===== config.mk =====
export PLATFORM = asap7
export DESIGN_NAME = class_score_accumulator
export DESIGN_NICKNAME = d
export VERILOG_FILES = /design/src/rtl/class_score_accumulator_pkg.sv /design/src/rtl/class_score_accumulator_sat_mac_lane.sv /design/src/rtl/class_score_accumulator.sv
export SDC_FILE = /design/constraint.sdc
export NUM_CORES = 2
export LEC_CHECK = 0
export ABC_AREA = 0
export BUFFER_PORTS_ARGS = -buffer_cell BUFx2_ASAP7_75t_R
export CORE_ASPECT_RATIO = 0.5
export CORE_MARGIN = 1
export CORE_UTILIZATION = 30
export CORNER = TC
export CTS_CLUSTER_DIAMETER = 10
export DETAILED_ROUTE_END_ITERATION = 12
export PLACE_DENSITY = 0.46
export SLEW_MARGIN = 10
export SYNTH_ARGS = -nofsm -noshare
export SYNTH_HDL_FRONTEND = slang
export SYNTH_HIERARCHICAL = 1
export SYNTH_MINIMUM_KEEP_SIZE = 0
export SYNTH_SLANG_ARGS = --single-unit

===== constraint.sdc =====
# times in ps, capacitances in fF
create_clock -name clk -period 1290 [get_ports clk]
set_input_delay 0 -clock clk [delete_from_list [all_inputs] [get_ports clk]]
set_output_delay 0 -clock clk [all_outputs]
set_load 2 [all_outputs]

===== src/rtl/class_score_accumulator_pkg.sv =====
// Shared definitions for the output-layer score accumulator and the argmax stage
// that consumes its packed score bus.
package class_score_accumulator_pkg;

  localparam int NUM_CLASSES      = 10;
  localparam int NUM_SIZE_DEFAULT = 26;

  typedef enum logic [1:0] {
    ST_IDLE  = 2'd0,
    ST_ACCUM = 2'd1,
    ST_DONE  = 2'd2
  } state_e;

endpackage


===== src/rtl/class_score_accumulator_sat_mac_lane.sv =====
// One class lane: signed multiply, sign-extended saturating accumulate, and a
// per-beat saturation indication.
module class_score_accumulator_sat_mac_lane
  import class_score_accumulator_pkg::*;
#(
  parameter int NUM_SIZE = NUM_SIZE_DEFAULT,
  parameter int ACT_W    = 10,
  parameter int WT_W     = 10
) (
  input  logic                       clk,
  input  logic                       rst_i,
  input  logic                       clear_i,
  input  logic                       beat_i,
  input  logic signed [NUM_SIZE-1:0] init_i,
  input  logic signed [ACT_W-1:0]    act_i,
  input  logic signed [WT_W-1:0]     wt_i,
  output logic signed [NUM_SIZE-1:0] acc_o,
  output logic                       sat_o
);

  localparam int PROD_W = ACT_W + WT_W;
  localparam int SUM_W  = NUM_SIZE + 1;
  localparam logic signed [NUM_SIZE-1:0] ACC_MAX = {1'b0, {(NUM_SIZE-1){1'b1}}};
  localparam logic signed [NUM_SIZE-1:0] ACC_MIN = {1'b1, {(NUM_SIZE-1){1'b0}}};

  logic signed [PROD_W-1:0]   prod;
  logic signed [SUM_W-1:0]    prod_ext;
  logic signed [SUM_W-1:0]    sum;
  logic signed [NUM_SIZE-1:0] acc_q, acc_d;

  assign prod     = act_i * wt_i;
  assign prod_ext = SUM_W'(prod);
  assign sum      = SUM_W'(acc_q) + prod_ext;

  // The two top bits of the widened sum disagree exactly when the result left
  // the NUM_SIZE range; the extra sign bit tells which rail to clamp to.
  always_comb begin
    // NOTE: every always_comb output gets a default first so no path infers a latch.
    acc_d = acc_q;
    sat_o = 1'b0;
    if (clear_i) begin
      acc_d = init_i;
    end else if (beat_i) begin
      if (sum[SUM_W-1] != sum[SUM_W-2]) begin
        sat_o = 1'b1;
        acc_d = sum[SUM_W-1] ? ACC_MIN : ACC_MAX;
      end else begin
        acc_d = sum[NUM_SIZE-1:0];
      end
    end
  end

  always_ff @(posedge clk) begin
    // NOTE: sequential state uses non-blocking assignments only.
    if (rst_i) acc_q <= '0;
    else       acc_q <= acc_d;
  end

  assign acc_o = acc_q;

endmodule


===== src/rtl/class_score_accumulator.sv =====
// Output-layer MAC stage feeding the 10-way argmax. Optional build macro
// SCORE_BIAS_EN adds a bias port whose values preload the accumulators at start.
module class_score_accumulator
  import class_score_accumulator_pkg::*;
#(
  parameter int NUM_SIZE   = NUM_SIZE_DEFAULT,
  parameter int ACT_W      = 10,
  parameter int WT_W       = 10,
  parameter int NUM_INPUTS = 64
) (
  input  logic                            clk,
  input  logic                            GlobalReset,
  input  logic                            start,
  input  logic                            in_valid,
  output logic                            in_ready,
  input  logic signed [ACT_W-1:0]         act,
  input  logic [NUM_CLASSES*WT_W-1:0]     weights,
  output logic                            out_valid,
  input  logic                            out_ready,
  output logic [NUM_CLASSES*NUM_SIZE-1:0] Num,
  output logic                            sat_flag
`ifdef SCORE_BIAS_EN
  ,
  input  logic [NUM_CLASSES*NUM_SIZE-1:0] bias
`endif
);

  localparam int CNT_W = $clog2(NUM_INPUTS + 1);
  localparam logic [CNT_W-1:0] LAST_BEAT = CNT_W'(NUM_INPUTS - 1);

  state_e           state_q;
  logic [CNT_W-1:0] cnt_q;
  logic             in_ready_q;
  logic             out_valid_q;
  logic             sat_q;

  logic                       beat;
  logic                       clear;
  logic [NUM_CLASSES-1:0]     lane_sat;
  logic signed [NUM_SIZE-1:0] lane_acc  [NUM_CLASSES];
  logic signed [NUM_SIZE-1:0] lane_init [NUM_CLASSES];

  // in_ready_q is high exactly while in ACCUM, so it doubles as the beat gate.
  assign beat  = in_valid && in_ready_q;
  assign clear = (state_q == ST_IDLE) && start;

  for (genvar k = 0; k < NUM_CLASSES; k++) begin : g_lane
`ifdef SCORE_BIAS_EN
    assign lane_init[k] = bias[NUM_SIZE*k +: NUM_SIZE];
`else
    assign lane_init[k] = '0;
`endif

    class_score_accumulator_sat_mac_lane #(
      .NUM_SIZE (NUM_SIZE),
      .ACT_W    (ACT_W),
      .WT_W     (WT_W)
    ) u_lane (
      .clk     (clk),
      .rst_i   (GlobalReset),
      .clear_i (clear),
      .beat_i  (beat),
      .init_i  (lane_init[k]),
      .act_i   (act),
      .wt_i    (weights[WT_W*k +: WT_W]),
      .acc_o   (lane_acc[k]),
      .sat_o   (lane_sat[k])
    );

    assign Num[NUM_SIZE*k +: NUM_SIZE] = lane_acc[k];
  end

  always_ff @(posedge clk) begin
    if (GlobalReset) begin
      state_q     <= ST_IDLE;
      cnt_q       <= '0;
      in_ready_q  <= 1'b0;
      out_valid_q <= 1'b0;
      sat_q       <= 1'b0;
    end else begin
      case (state_q)
        ST_IDLE: begin
          if (start) begin
            state_q    <= ST_ACCUM;
            cnt_q      <= '0;
            sat_q      <= 1'b0;
            in_ready_q <= 1'b1;
          end
        end
        ST_ACCUM: begin
          if (in_valid) begin
            cnt_q <= cnt_q + 1'b1;
            if (|lane_sat) sat_q <= 1'b1;
            if (cnt_q == LAST_BEAT) begin
              state_q     <= ST_DONE;
              in_ready_q  <= 1'b0;
              out_valid_q <= 1'b1;
            end
          end
        end
        ST_DONE: begin
          if (out_ready) begin
            state_q     <= ST_IDLE;
            out_valid_q <= 1'b0;
          end
        end
        default: begin
          state_q     <= ST_IDLE;
          in_ready_q  <= 1'b0;
          out_valid_q <= 1'b0;
        end
      endcase
    end
  end

  assign in_ready  = in_ready_q;
  assign out_valid = out_valid_q;
  assign sat_flag  = sat_q;

endmodule


# After elaboration in Yosys (flattened, before gate mapping)
# Cells that the tools add are included.
[op_classes] eq_ne=18 n_reduce_logical=11 add_sub_neg=11 muxes=70 n_bitwise=2 n_mul=10
[ops] operator="two-way mux 26 bit" n=20
[ops] operator="adder 26 x 20 -> 27 bit" n=10
[ops] operator="multiplier 10 x 10 -> 20 bit" n=10
[ops] operator="two-way mux 1 bit" n=39
[ops] operator="AND reduction 4 bit" n=4
[ops] operator="two-way mux 7 bit" n=2
[ops] operator="one-hot mux 7 bit (2 select lines)" n=1
[ops] operator="!= test 1 bit" n=10
[ops] operator="!= test 2 bit, second input constant" n=5
[ops] operator="OR reduction 10 bit" n=1
[ops] operator="two-way mux 2 bit" n=4
[ops] operator="adder 7 x 1 -> 7 bit, second input constant" n=1
[ops] operator="== test 7 x 6 -> 1 bit, second input constant" n=1
[ops] operator="one-hot mux 1 bit (3 select lines)" n=2
[ops] operator="one-hot mux 2 bit (3 select lines)" n=1
[ops] operator="AND reduction 3 bit" n=1
[ops] operator="== test 2 x 1 -> 1 bit, second input constant" n=1
[ops] operator="== test 2 bit, second input constant" n=1
[ops] operator="logical AND 1 bit" n=2
[ops] operator="zero test 2 bit" n=1
[ops] operator="inverter 1 bit" n=2
[ops] operator="one-hot mux 1 bit (2 select lines)" n=1
[ops] operator="nonzero test 2 bit" n=1
[ops] operator="OR reduction 2 bit" n=1
[word_totals] reg_bits=272 output_inout_bits=263 word_cells=137 inputBits=115

# Logic depth before layout (Yosys ltp)
[logic_depth] depth_word=10 mapped_depth=29 depth_no_buf=25

# Cells and area by module
# Netlist, hierarchy kept.
[by_module_without_submodules] mod="class_score_accumulator_sat_mac_lane at g_lane[2].u_lane ..." area_per_inst_um2=105.778 cells_each=924 instances=4 seq_area_each_um2=7.582
[by_module_without_submodules] mod="class_score_accumulator_sat_mac_lane at g_lane[6].u_lane ..." area_per_inst_um2=106.857 cells_each=919 instances=3 seq_area_each_um2=7.582
[by_module_without_submodules] mod="class_score_accumulator_sat_mac_lane at g_lane[0].u_lane ..." area_per_inst_um2=106.521 cells_each=908 instances=2 seq_area_each_um2=7.582
[by_module_without_submodules] mod="class_score_accumulator_sat_mac_lane at g_lane[9].u_lane" area_per_inst_um2=109.292 cells_each=954 instances=1 seq_area_each_um2=7.582
[by_module_without_submodules] mod="class_score_accumulator" area_per_inst_um2=9.273 cells_each=72 instances=1 seq_area_each_um2=3.499

# Worst setup path before layout
# OpenSTA, ideal clock, no wires.
[synth_timing] path_type="input-to-reg" startpoint="input act[9]" endpoint="register sat_q, in the netlist sat_flag" cell_stages=24 arrival_ps=1028.8 path_slack_ps=254.9 required_time_ps=1283.7 setup_ps=6.3 cell_sequence="BUFx6f -> BUFx2 -> BUFx2 -> NAND2x1 -> INVx1 -> FAx1 -> FAx1 -> FAx1 -> INVx1 -> FAx1 -> XOR2x2 -> AND2x2 -> NAND3x1 -> OR2x2 -> OA21x2 -> OR2x2 -> OR5x1 -> OA211x2 -> OA21x2 -> BUFx2 -> OA21x2 -> OR4x1 -> OR4x1 -> AO32x1"
[synth_via] elab_chain_len=9
[synth_lines] element="start: declaration" line_no="class_score_accumulator.sv:16" rtl="input logic signed [ACT_W-1:0] act,"
[synth_lines] element="multiplier 10 x 10 -> 20 bit" line_no="class_score_accumulator_sat_mac_lane.sv:31" rtl="assign prod = act_i * wt_i;"
[synth_lines] element="adder 26 x 20 -> 27 bit" line_no="class_score_accumulator_sat_mac_lane.sv:33" rtl="assign sum = SUM_W'(acc_q) + prod_ext;"
[synth_lines] element="!= test 1 bit" line_no="class_score_accumulator_sat_mac_lane.sv:44" rtl="if (sum[SUM_W-1] != sum[SUM_W-2]) begin"
[synth_lines] element="two-way mux 1 bit" line_no="class_score_accumulator_sat_mac_lane.sv:44"
[synth_lines] element="two-way mux 1 bit" line_no="class_score_accumulator_sat_mac_lane.sv:43" rtl="end else if (beat_i) begin"
[synth_lines] element="two-way mux 1 bit" line_no="class_score_accumulator_sat_mac_lane.sv:41" rtl="if (clear_i) begin"
[synth_lines] element="net lane_sat[1]" line_no="class_score_accumulator.sv:39" rtl="logic [NUM_CLASSES-1:0] lane_sat;"
[synth_lines] element="OR reduction 10 bit" line_no="class_score_accumulator.sv:93" rtl="if (|lane_sat) sat_q <= 1'b1;"
[synth_lines] element="!= test 2 bit (no source line)"
[synth_lines] element="AND reduction 4 bit (no source line)"
[synth_lines] element="end signal: assignment" line_no="class_score_accumulator.sv:79" rtl="sat_q <= 1'b0;"
[synth_lines] element="end signal: assignment" line_no="class_score_accumulator.sv:86" rtl="sat_q <= 1'b0;"
[synth_lines] element="end signal: assignment" line_no="class_score_accumulator.sv:93"
[synth_lines] element="end: declaration" line_no="class_score_accumulator.sv:35" rtl="logic sat_q;"
# The timed path passes the listed nets, and every way through them passes these cells.
# A chain may end at the register's enable or synchronous reset.

# Worst setup path after layout
# Ends and elaborated chain as after synthesis.

==> run_results.csv <==
group,metric,value,unit
outcome,status,"completed",
timing,slew_viol_final,0,
floorplanning,die_x,86.7,µm
grt,grt_pass1_wl,44.6,mm
route,wl_m3,15.5,mm
setup_path,critPathCaptureType,"flip-flop",
clock_network,cts_num_sinks,272,
synthesis,synth_warnings,42,
timing,worst_slew_pin_slew,272,ps
job,drv_cap,0,
route,drtAntennaViolNets,0,
synthesis,syn_area,1080,µm²
synthesis,ys_ff_latch,272,
timing,setup_violations,0,
grt,grt_max_degree,59,
synthesis,synth.top_cell.area_share,19.9,%
clock_network,htreeDepth,2,
route,first_pass_iters,4,
timing,finalCritPeriodShare,82.6,%
synthesis,syn-instance-count,9295,
floorplanning,die_y,44.3,µm
route,drt_iter0_markers,1492,
final_layout,syn_to_final_growth,4.61,%
route,vias_per_cell,7.68,
grt,first_global_vias,73465,
setup_path,startpoint_type,"primary input",
floorplanning,placementRows,156,
timing,period_minus_slack,1066,ps
route,num_vias,78309,
route,drcViolationCount,0,
final_layout,drive_gt1_share,40.7,%
setup_path,worstPathMaxFanout,28,
timing,slew-limit-headroom,15.0,%
timing,final.setup.tns,0,ps
grt,gr-total-overflow,0,
final_layout,mostFrequentLayoutCell,"INVx1",
placement,gp_congestion,0.588,
setup_path,cp_data_arrival_time,1153,ps
setup_path,worstPathRequired,1377,ps
clock_network,tritoncts,"done",
clock_network,clockBufferDepth,3,
floorplanning,die_area,3840,µm²
synthesis,seq_area_frac_synth,7.38,%
clock_network,cts_resized,0,
clock_network,numCtsBuffers,37,
clock_network,clock_latency,98,ps
setup_path,r2r_cells,21,
route,wl_m4,1.69,mm
floorplanning,start_util,30.2,%
route,wire_per_inst,2.97,µm
final_layout,fillers,17384,
final_layout,layout_common_cells,"INVx1 (1,684), AND2x2 (1,085), FAx1 (1,048)",
timing,max_freq,938,MHz
timing,hold_viol_final,0,
setup_path,setup.worst_path.class,"in -> reg",
grt,track_usage,9.32,%
timing,finClkSkew,12.4,ps
route,wl_m2,12.0,mm
clock_network,hold_buffers,44,
min_path,hold_class,"in -> reg",
placement,dp.final_hpwl,24.2,mm
clock_network,path_clk_slew,14,ps
floorplanning,coreArea,3560,µm²
clock_network,cts_setup_buffers,0,
final_layout,final_nets,10781,
timing,rsz0062_at_grt,"no",
synthesis,ys.flop_type,"DFFHQNx1",
final_layout,insertedDiodeCount,0,
floorplanning,io_pins,378,
synthesis,async_reset_ff_share,0,%
synthesis,yosysUniqueCellTypes,59,
route,routed_wl,30.2,mm
min_path,whs_path_depth,5,
placement,portBuffers,377,
clock_network,clock-root-buffer,"BUFx16f",
synthesis,synth_top_area_cell,"FAx1",
synthesis,syn_area_per_cell,0.116,µm²
synthesis,synth_area_leaders,"FAx1 (20%), XNOR2x2 (9.8%), AND2x2 (8.8%)",
[cells in the mapped netlist (232+ instances only)]
cell and count:
INVx1 1684, AND2x2 1085, FAx1 1048, XNOR2x2 658
AO21x1 499, NAND2x1 485, XOR2x2 420, BUFx2 372
OA21x2 323, DFFHQNx1 272, NOR2x1 269, AND3x1 257
MAJx2 232
[metrics by stage]
step | cells | worst slack (ps) | util [%] | area [µm²] | hold slack, ps
3_5_place_dp | 10084 | 138 | 30.8 | 1100 | 31.0
5_1_grt | 10196 | 180 | 31.6 | 1120 | 15.2
6_report | 10196 | 224 | 31.6 | 1120 | 24.7
2_1_floorplan | 9558 | 255 | - | 1090 | -5.29
4_1_cts | 10196 | 255 | 31.6 | 1120 | 0.862
3_3_place_gp | 10084 | 142 | 30.8 | 1100 | 31.1
[critical path: stages]
cell     delay [ps]
BUFx8            30
BUFx3            66
AND2x2           43
FAx1            177
FAx1            115
FAx1             62
INVx1            22
FAx1             85
XOR2x2           54
AND2x2           28
NAND3x1          12
OR2x2            24
OA21x2           29
OR2x2            26
OR5x1            46
OA211x2          43
OA21x2           58
OA21x2           40
OR4x1            52
OR4x1            44
AO32x1           33
[layout make-up]
| cell class | instances | area (µm²) | share of cell area [%] |
|---|---|---|---|
| clock buffer | 42 | 17.2 | 1.53 |
| clock inverter | 26 | 6.47 | 0.576 |
| inverter | 1702 | 74.9 | 6.66 |
| multi-input combinational | 6833 | 880 | 78.2 |
| sequential | 272 | 79.3 | 7.05 |
| tap | 549 | 16.0 | 1.42 |
| tie | 264 | 11.5 | 1.03 |
| timing repair buffer | 508 | 39.8 | 3.54 |
[state kept, by name (all words and copies together), names as in the netlist]
register and count:
sat_flag 1, in_ready 1, g_lane.u_lane/acc_o 260, cnt_q 7
state_q 2, out_valid 1
[per-layer routing]
metal	share of wire (%)	global-route usage [%]
M7	0.0033	0
M6	0	0
M5	3.3	1.83
M4	5.6	1.39
M3	51	20.1
M2	40	21.7
[final timing paths]
path                                  start                   endpoint  slack, ps
hold / removal                  weights[30]  g_lane[3].u_lane/acc_o[0]         25
hold reg to reg                    cnt_q[3]                   cnt_q[3]         53
setup reg to reg  g_lane[1].u_lane/acc_o[4]                   sat_flag        332
setup / recovery                     act[9]                   sat_flag        224
[logic make-up (layout without fill, tap and decap cells)]
family | after synthesis | in the layout | share of synthesized area, %
compound gates | 1790 | 1790 | 20.0
xor+xnor | 1127 | 1127 | 16.9
fa+ha+maj | 1280 | 1280 | 22.7
buf+inv | 2189 | 2278 | 10.8
flops | 272 | 272 | 7.38
other cells | 1 | 264 | 0.00407
simple gates | 2636 | 2636 | 22.2
Power is not shown: default switching activity piles up to over one toggle a cycle in this logic, so the estimate is an artifact.
